--- src/rtl/fp_exec_multi_latency_pipe.sv ---
// fp_exec_multi_latency_pipe
//
// Tracks FP ops per issue lane from issue to writeback. Each op can have its own latency.
// Short and long ops on the same lane share one writeback port. Each lane has a slot
// array S[1..MAX_LAT]. Slot k holds the op that writes back k-1 cycles from now, so S[1]
// is the op writing back in the current cycle. The array shifts down by one slot every
// cycle that is not stalled. A new op is written straight into S[in_lat]. If that slot
// is still taken after the shift, the op is dropped and issue_conflict pulses.
//
// Ports
//   clk, rst              clock, asynchronous active-high reset
//   stall, clear          freeze all state / drop every in-flight op
//   in_*                  per-lane issue: valid, latency, operands-valid, tag, payload
//   slot_free             [l*MAX_LAT + k-1]: a latency-k issue on lane l is legal now
//   issue_conflict        issue dropped because its writeback slot is taken
//   flush_*               selective flush by active-list tag range (head incl, tail excl)
//   replay_valid/_meta    op issued with invalid operands must be re-issued
//   wb_*                  per-lane writeback of the op in S[1]
//   fu_fflags             FU exception flags, aligned with wb
//   fflags_clr/_acc       sticky OR of fflags from committed writebacks
//   occupancy             in-flight op count per lane
module fp_exec_multi_latency_pipe #(
  parameter int LANES   = 2,
  parameter int MIN_LAT = 1,
  parameter int MAX_LAT = 5,
  parameter int TAG_W   = 6,
  parameter int META_W  = 48,
  parameter int LAT_W   = 3
) (
  input  logic                        clk,
  input  logic                        rst,
  input  logic                        stall,
  input  logic                        clear,
  input  logic [LANES-1:0]            in_valid,
  input  logic [LANES*LAT_W-1:0]      in_lat,
  input  logic [LANES-1:0]            in_reg_valid,
  input  logic [LANES*TAG_W-1:0]      in_tag,
  input  logic [LANES*META_W-1:0]     in_meta,
  output logic [LANES*MAX_LAT-1:0]    slot_free,
  output logic [LANES-1:0]            issue_conflict,
  input  logic                        flush_valid,
  input  logic                        flush_all,
  input  logic [TAG_W-1:0]            flush_head,
  input  logic [TAG_W-1:0]            flush_tail,
  output logic [LANES-1:0]            replay_valid,
  output logic [LANES*META_W-1:0]     replay_meta,
  output logic [LANES-1:0]            wb_valid,
  output logic [LANES-1:0]            wb_reg_valid,
  output logic [LANES*TAG_W-1:0]      wb_tag,
  output logic [LANES*META_W-1:0]     wb_meta,
  input  logic [LANES*5-1:0]          fu_fflags,
  input  logic                        fflags_clr,
  output logic [4:0]                  fflags_acc,
  output logic [LANES*LAT_W-1:0]      occupancy
);

  // Slot storage; index k-1 holds S[k].
  logic [LANES-1:0][MAX_LAT-1:0]             vld_q, vld_d;
  logic [LANES-1:0][MAX_LAT-1:0]             rv_q, rv_d;
  logic [LANES-1:0][MAX_LAT-1:0][TAG_W-1:0]  tag_q, tag_d;
  logic [LANES-1:0][MAX_LAT-1:0][META_W-1:0] meta_q, meta_d;

  // One-entry replay stage per lane.
  logic [LANES-1:0]             rp_vld_q, rp_vld_d;
  logic [LANES-1:0][TAG_W-1:0]  rp_tag_q, rp_tag_d;
  logic [LANES-1:0][META_W-1:0] rp_meta_q, rp_meta_d;

  logic [4:0] acc_q, acc_d;

  logic [LANES-1:0][LAT_W-1:0]  lat_v;
  logic [LANES-1:0][TAG_W-1:0]  tag_v;
  logic [LANES-1:0][META_W-1:0] meta_v;
  logic [LANES-1:0]             lat_ok;
  logic [LANES-1:0]             issue_try;
  logic [LANES-1:0]             collide;
  logic [LANES-1:0]             issue_wr;

  // Range check with wrap: head > tail means the range wraps past the top tag.
  function automatic logic tag_flushed(input logic [TAG_W-1:0] tag,
                                       input logic             fv,
                                       input logic             fa,
                                       input logic [TAG_W-1:0] hd,
                                       input logic [TAG_W-1:0] tl);
    logic in_range;
    if (hd <= tl) in_range = (tag >= hd) && (tag < tl);
    else          in_range = (tag >= hd) || (tag < tl);
    return fv && (fa || in_range);
  endfunction

  // Issue decode.
  always_comb begin
    for (int l = 0; l < LANES; l++) begin
      lat_v[l]     = in_lat[l*LAT_W +: LAT_W];
      tag_v[l]     = in_tag[l*TAG_W +: TAG_W];
      meta_v[l]    = in_meta[l*META_W +: META_W];
      lat_ok[l]    = (lat_v[l] >= LAT_W'(MIN_LAT)) && (lat_v[l] <= LAT_W'(MAX_LAT));
      issue_try[l] = in_valid[l] && !stall && !clear && lat_ok[l] &&
                     !tag_flushed(tag_v[l], flush_valid, flush_all, flush_head, flush_tail);
      // The target slot is refilled by the shift from S[in_lat+1]; the top slot is
      // always empty after the shift.
      collide[l]   = 1'b0;
      if (issue_try[l] && (lat_v[l] < LAT_W'(MAX_LAT))) begin
        collide[l] = vld_q[l][lat_v[l]];
      end
      issue_wr[l]  = issue_try[l] && !collide[l];
    end
  end

  // Slot shift, flush kill, issue write and replay capture.
  always_comb begin
    vld_d     = vld_q;
    rv_d      = rv_q;
    tag_d     = tag_q;
    meta_d    = meta_q;
    rp_vld_d  = rp_vld_q;
    rp_tag_d  = rp_tag_q;
    rp_meta_d = rp_meta_q;
    if (clear) begin
      vld_d    = '0;
      rp_vld_d = '0;
    end else if (!stall) begin
      for (int l = 0; l < LANES; l++) begin
        for (int k = 0; k < MAX_LAT - 1; k++) begin
          vld_d[l][k]  = vld_q[l][k+1] &&
                         !tag_flushed(tag_q[l][k+1], flush_valid, flush_all,
                                      flush_head, flush_tail);
          rv_d[l][k]   = rv_q[l][k+1];
          tag_d[l][k]  = tag_q[l][k+1];
          meta_d[l][k] = meta_q[l][k+1];
        end
        vld_d[l][MAX_LAT-1] = 1'b0;
        if (issue_wr[l]) begin
          vld_d[l][lat_v[l] - 1'b1]  = 1'b1;
          rv_d[l][lat_v[l] - 1'b1]   = in_reg_valid[l];
          tag_d[l][lat_v[l] - 1'b1]  = tag_v[l];
          meta_d[l][lat_v[l] - 1'b1] = meta_v[l];
        end
        // The replay stage only lives for one unstalled cycle.
        rp_vld_d[l]  = issue_wr[l] && !in_reg_valid[l];
        rp_tag_d[l]  = tag_v[l];
        rp_meta_d[l] = meta_v[l];
      end
    end
  end

  // Per-lane outputs.
  always_comb begin
    for (int l = 0; l < LANES; l++) begin
      logic [LAT_W-1:0] cnt;
      wb_valid[l] = vld_q[l][0] && !stall && !clear &&
                    !tag_flushed(tag_q[l][0], flush_valid, flush_all, flush_head, flush_tail);
      wb_reg_valid[l]                = wb_valid[l] && rv_q[l][0];
      wb_tag[l*TAG_W +: TAG_W]       = tag_q[l][0];
      wb_meta[l*META_W +: META_W]    = meta_q[l][0];
      replay_valid[l] = rp_vld_q[l] && !stall && !clear &&
                        !tag_flushed(rp_tag_q[l], flush_valid, flush_all, flush_head, flush_tail);
      replay_meta[l*META_W +: META_W] = rp_meta_q[l];
      issue_conflict[l]               = issue_try[l] && collide[l];
      for (int k = 1; k < MAX_LAT; k++) begin
        slot_free[l*MAX_LAT + k - 1] = !vld_q[l][k];
      end
      slot_free[l*MAX_LAT + MAX_LAT - 1] = 1'b1;
      cnt = '0;
      for (int k = 0; k < MAX_LAT; k++) begin
        cnt = cnt + LAT_W'(vld_q[l][k]);
      end
      occupancy[l*LAT_W +: LAT_W] = cnt;
    end
  end

  // Sticky fflags; a flag raised in the same cycle as a clear survives.
  always_comb begin
    acc_d = fflags_clr ? 5'h00 : acc_q;
    for (int l = 0; l < LANES; l++) begin
      if (wb_valid[l] && wb_reg_valid[l]) acc_d = acc_d | fu_fflags[l*5 +: 5];
    end
  end

  assign fflags_acc = acc_q;

  always_ff @(posedge clk or posedge rst) begin
    if (rst) begin
      vld_q     <= '0;
      rv_q      <= '0;
      tag_q     <= '0;
      meta_q    <= '0;
      rp_vld_q  <= '0;
      rp_tag_q  <= '0;
      rp_meta_q <= '0;
      acc_q     <= '0;
    end else begin
      vld_q     <= vld_d;
      rv_q      <= rv_d;
      tag_q     <= tag_d;
      meta_q    <= meta_d;
      rp_vld_q  <= rp_vld_d;
      rp_tag_q  <= rp_tag_d;
      rp_meta_q <= rp_meta_d;
      acc_q     <= acc_d;
    end
  end

  // An out-of-range latency is a scheduler bug; the op is dropped by lat_ok.
  for (genvar l = 0; l < LANES; l++) begin : g_lat_chk
    always @(posedge clk) begin
      if (!rst && in_valid[l] && !stall && !clear) begin
        assert (lat_ok[l]) else $error("lane %0d: illegal latency %0d", l, lat_v[l]);
      end
    end
  end

endmodule
--- config.mk ---
export PLATFORM = asap7
export DESIGN_NAME = fp_exec_multi_latency_pipe
export DESIGN_NICKNAME = d
export VERILOG_FILES = /design/src/rtl/fp_exec_multi_latency_pipe.sv
export SDC_FILE = /design/constraint.sdc
export NUM_CORES = 2
export LEC_CHECK = 0
export ABC_AREA = 1
export BUFFER_PORTS_ARGS = -buffer_cell BUFx3_ASAP7_75t_R
export CAP_MARGIN = 20
export CORE_MARGIN = 2.5
export CORE_UTILIZATION = 29
export CORNER = TC
export DETAILED_ROUTE_END_ITERATION = 6
export SYNTH_ARGS = -nofsm -noshare
export SYNTH_HDL_FRONTEND = slang
export SYNTH_SLANG_ARGS = --single-unit
--- constraint.sdc ---
# times in ps, capacitances in fF
create_clock -name clk -period 3380 [get_ports clk]
set_clock_uncertainty 20 [all_clocks]
set_input_delay 0 -clock clk [delete_from_list [all_inputs] [get_ports clk]]
set_output_delay 0 -clock clk [all_outputs]
set_load 10 [all_outputs]
==> impl_table.tex <==
\begin{tabular}{lr}
\hline
Metric & Value \\
\hline
\multicolumn{2}{l}{\textbf{Clocking}} \\
\quad Post CTS Setup Buffer Count & 0 \\
\quad Resize count post-CTS & 0 \\
\quad Number of buffers added by the clock tree synthesis step & 44 \\
\quad Clock tree from TritonCTS & built \\
\quad CTS Hold Buffers Added & 902 \\
\quad Buffer cell driving the clock tree root & BUFx16f\_ASAP7\_75t\_R \\
\quad Longest Clk Path Bufs & 3 \\
\quad Clock Pin Slew Worst Setup and Hold Paths & 17 ps \\
\quad Number of clock sinks & 675 \\
\quad H-tree levels & 2 \\
\quad Clock latency at the later pin of the worst-skew pair & 91 ps \\
\multicolumn{2}{l}{\textbf{Cells and area}} \\
\quad Filler cell count & 10.1k \\
\quad Most common cell after layout, fill and taps aside & BUFx2\_ASAP7\_75t\_R \\
\quad Utilization after layout & 34.6\% \\
\quad Layout-stage area growth over the synthesis result & 18.6\% \\
\quad Share of cells above drive strength 1 & 27.4\% \\
\quad Top library cells by usage in the layout, fill and taps aside & BUFx2\_ASAP7\_75t\_R, OAI21x1\_ASAP7\_75t\_R, AO21x1\_ASAP7\_75t\_R \\
\quad Post-layout nets & 6491 \\
\quad Number of inserted diodes & 0 \\
\multicolumn{2}{l}{\textbf{Power and ir drop}} \\
\quad Switching power share of the total & 36.7\% \\
\quad Power share of the clock group & 29.8\% \\
\quad Power density of the placed cells & 1040 nW/µm² \\
\quad Proportion of power drawn by flip-flops and latches & 35.6\% \\
\quad Share of power burned in combinational logic & 34.5\% \\
\quad Net switching power of the design & 298 µW \\
\quad Tot Pwr & 810 µW \\
\quad Internal power & 512 µW \\
\quad Maximum resistive drop on vdd & 0.000477 V \\
\quad Pleak & 0.536 µW \\
\multicolumn{2}{l}{\textbf{Yosys}} \\
\quad Area contributors post-synth & DFFASRHQNx1\_ASAP7\_75t\_R, OAI21x1\_ASAP7\_75t\_R, AO21x1\_ASAP7\_75t\_R \\
\quad Count of mapped cells out of synthesis & 4884 \\
\quad Seq cells post-synth & 675 \\
\quad Area leader, netlist & DFFASRHQNx1\_ASAP7\_75t\_R \\
\quad Sequential element share of the synthesized area & 39.1\% \\
\quad Share of the synthesized area in the top cell type & 39.1\% \\
\quad Yosys cell types & 43 \\
\quad Cell area after synthesis & 655 µm² \\
\quad Top flip-flop cell by instance count after synthesis & DFFASRHQNx1\_ASAP7\_75t\_R \\
\quad YS warnings & 1 \\
\quad Mean post-synth cell area & 0.134 µm² \\
\quad Share of flip-flops with an asynchronous set or reset & 100\% \\
\multicolumn{2}{l}{\textbf{Route}} \\
\quad Detailed-router iteration count before antenna repair & 4 \\
\quad Detailed-routed wire length on M3 & 8.86 mm \\
\quad Final routed DRC violation total & 0 \\
\quad Wl on M2 & 6.59 mm \\
\quad Iter 0 DRT Violations & 1014 \\
\quad Aggregate routed wire length & 17.4 mm \\
\quad Average routed wire per standard cell & 2.56 µm \\
\quad Antenna-violating nets left & 0 \\
\quad M4 WL post-DR & 1.49 mm \\
\quad Vias per std cell & 7.36 \\
\quad Total number of vias & 50.1k \\
\multicolumn{2}{l}{\textbf{Timing}} \\
\quad Final hold slack & 10.4 ps \\
\quad Shortest clock period the worst path allows after layout & 828 ps \\
\quad Max Fclk & 1.21 GHz \\
\quad Transition time at the pin with the least slew margin & 364 ps \\
\quad Pins over their slew limit & 73 \\
\quad Accumulated negative setup slack & 0 ps \\
\quad Tightest slew margin relative to the limit & -13.7\% \\
\quad Unrepaired setup endpoints after global routing & false \\
\quad Final worst-path cycle share & 24.5\% \\
\quad Hold Violations, Final & 0 \\
\quad Number of failing setup endpoints in the final timing report & 0 \\
\multicolumn{2}{l}{\textbf{Die}} \\
\quad Die area & 2760 µm² \\
\quad Initial core utilization & 29.2\% \\
\quad Die Y & 52.5 µm \\
\quad Horizontal extent of the die & 52.5 µm \\
\quad Standard cell core area & 2240 µm² \\
\quad Standard-cell row count & 175 \\
\quad I/O pin count & 380 \\
\multicolumn{2}{l}{\textbf{Flow run}} \\
\quad Max-capacitance violation count & 0 \\
\multicolumn{2}{l}{\textbf{Worst setup path}} \\
\quad WS Path Type & reg -> reg \\
\quad Required time worst endpoint & 3442 ps \\
\quad Bufs and invs on worst path & 6 \\
\quad Slowest CP cell & NOR2x1\_ASAP7\_75t\_R \\
\quad Signal arrival time at the worst endpoint & 890 ps \\
\quad Highest cell delay on the worst timing path & 134 ps \\
\quad Largest fanout on the critical path & 48 \\
\quad Largest delay share family, worst path & buffers and inverters \\
\quad Worst Setup End Kind & register \\
\quad Type of element launching the critical path & register \\
\quad Crit-path cells & INVx1, AND3x1, AO21x1, OA21x2, INVx1, NAND3x2, NOR2x1, BUFx3, BUFx3, NAND2x1, BUFx2, OAI21x1, BUFx2 \\
\multicolumn{2}{l}{\textbf{Placement}} \\
\quad Number of I/O port buffers & 377 \\
\quad Gpl congestion & 0.550 \\
\quad Final HPWL from detailed placement & 10.6 mm \\
\multicolumn{2}{l}{\textbf{Status}} \\
\quad Result of the run & complete, but fails checks \\
\quad Failing checks & slew limit \\
\multicolumn{2}{l}{\textbf{Global routing}} \\
\quad Number of global-route vias before repair & 45.5k \\
\quad Pin count of the biggest net entering global routing & 128 \\
\quad Overall global routing resource usage & 7.35\% \\
\quad Wire length of the first global-routing pass & 26.4 mm \\
\quad Overflow left after global routing & 0 \\
\multicolumn{2}{l}{\textbf{Hold path}} \\
\quad Class of the tightest hold or removal check & in -> reg \\
\hline
\end{tabular}
## path summary, 6_finish.rpt
path / startpoint / endpoint / slack (ps) / cells past startpoint
worst max-delay path: vld_q[1]$_DFFE_PP0P_ / meta_q[204]$_DFFE_PP0P_ / 2552 / 13
worst min-delay path: in_reg_valid[1] / rv_q[9]$_DFFE_PP0P_ / 10 / 8
worst max register to register: vld_q[1]$_DFFE_PP0P_ / meta_q[204]$_DFFE_PP0P_ / 2552 / 13
worst min register to register: meta_q[238]$_DFFE_PP0P_ / meta_q[238]$_DFFE_PP0P_ / 38 / 1
max in group asynchronous: rst / replay_meta[74]$_DFFE_PP0P_ / 3017 / 10
min in group asynchronous: rst / replay_meta[46]$_DFFE_PP0P_ / 14 / 8
## cell type report
cell class	count	area, µm²	share of cell area (%)
Timing Repair Buffer	1340	107	13.7
Clock inverter	20	2.89	0.372
Sequential cell	675	256	33.0
Tie cell	677	29.6	3.81
Clock buffer	61	21.4	2.75
Inverter	303	13.6	1.76
Tap cell	438	12.8	1.64
Multi-Input combinational cell	3299	334	43.0
## sequential cells by signal, indices dropped and copies added, names as in the netlist
register	count
rv_q	10
fflags_acc	5
rp_vld_q	2
replay_meta	96
tag_q	48
wb_tag	12
rp_tag_q	12
wb_meta	96
vld_q	10
meta_q	384
## kinds of logic after synthesis
group | after synthesis | synth area share (%)
xor+xnor | 10 | 0.245
buf+inv | 909 | 9.90
simple gates | 1324 | 18.6
fa+ha+maj | 19 | 0.425
flops | 675 | 39.1
other cells | 1 | 0.00668
compound gates | 1946 | 31.8
## power by group through the flow
stage	sequential (µW)	clock (µW)	combinational (µW)
finish	289	242	280
global route	292	253	293
CTS	289	245	280
detailed placement	293	0	258
global placement	293	0	257
floorplan	291	0	231
## metal layers
| layer | share of wire, % | track usage [%] | vias up |
|---|---|---|---|
| M1 | - | - | 18400 |
| M2 | 38 | 16.9 | 28800 |
| M3 | 51 | 15.6 | 2579 |
| M4 | 8.6 | 1.74 | 363 |
| M5 | 2.7 | 1.39 | 0 |
| M6 | 0 | 0 | 0 |
| M7 | 0 | 0 | - |
## cell usage after synthesis (3+ instances only)
library cell	instances
AND2x2_ASAP7_75t_R	248
AND3x1_ASAP7_75t_R	182
AND4x1_ASAP7_75t_R	7
AO21x1_ASAP7_75t_R	734
AO221x1_ASAP7_75t_R	3
AO22x1_ASAP7_75t_R	24
AOI211x1_ASAP7_75t_R	5
AOI21x1_ASAP7_75t_R	232
AOI22x1_ASAP7_75t_R	37
BUFx12f_ASAP7_75t_R	4
BUFx2_ASAP7_75t_R	472
BUFx3_ASAP7_75t_R	30
BUFx4f_ASAP7_75t_R	32
BUFx5_ASAP7_75t_R	13
BUFx6f_ASAP7_75t_R	51
DFFASRHQNx1_ASAP7_75t_R	675
FAx1_ASAP7_75t_R	4
INVx1_ASAP7_75t_R	293
INVx2_ASAP7_75t_R	7
MAJx2_ASAP7_75t_R	15
NAND2x1_ASAP7_75t_R	423
NAND2x2_ASAP7_75t_R	3
NAND3x1_ASAP7_75t_R	15
NOR2x1_ASAP7_75t_R	369
NOR3x1_ASAP7_75t_R	54
OA211x2_ASAP7_75t_R	8
OA21x2_ASAP7_75t_R	12
OA22x2_ASAP7_75t_R	5
OAI21x1_ASAP7_75t_R	870
OAI22x1_ASAP7_75t_R	13
OR2x2_ASAP7_75t_R	5
OR3x1_ASAP7_75t_R	10
OR4x1_ASAP7_75t_R	6
XOR2x2_ASAP7_75t_R	8
## per-stage QoR
step                cell area, µm²  cells  setup slack, ps
finish                         777   6813             2552
global route                   777   6813             2534
CTS                            775   6810             2585
detailed placement             685   5827             2564
global placement               685   5827             2573
floorplan                      684   5560             1469
## worst register-to-register path, stage by stage (launching register included)
cell                     delay, ps
DFFASRHQNx1_ASAP7_75t_R         81
INVx1_ASAP7_75t_R               26
AND3x1_ASAP7_75t_R              28
AO21x1_ASAP7_75t_R              16
OA21x2_ASAP7_75t_R              23
INVx1_ASAP7_75t_R               43
NAND3x2_ASAP7_75t_R             90
NOR2x1_ASAP7_75t_R             135
BUFx3_ASAP7_75t_R               96
BUFx3_ASAP7_75t_R              132
NAND2x1_ASAP7_75t_R             69
BUFx2_ASAP7_75t_R               26
OAI21x1_ASAP7_75t_R             10
BUFx2_ASAP7_75t_R               26
Power figures use the tool's default switching activity.
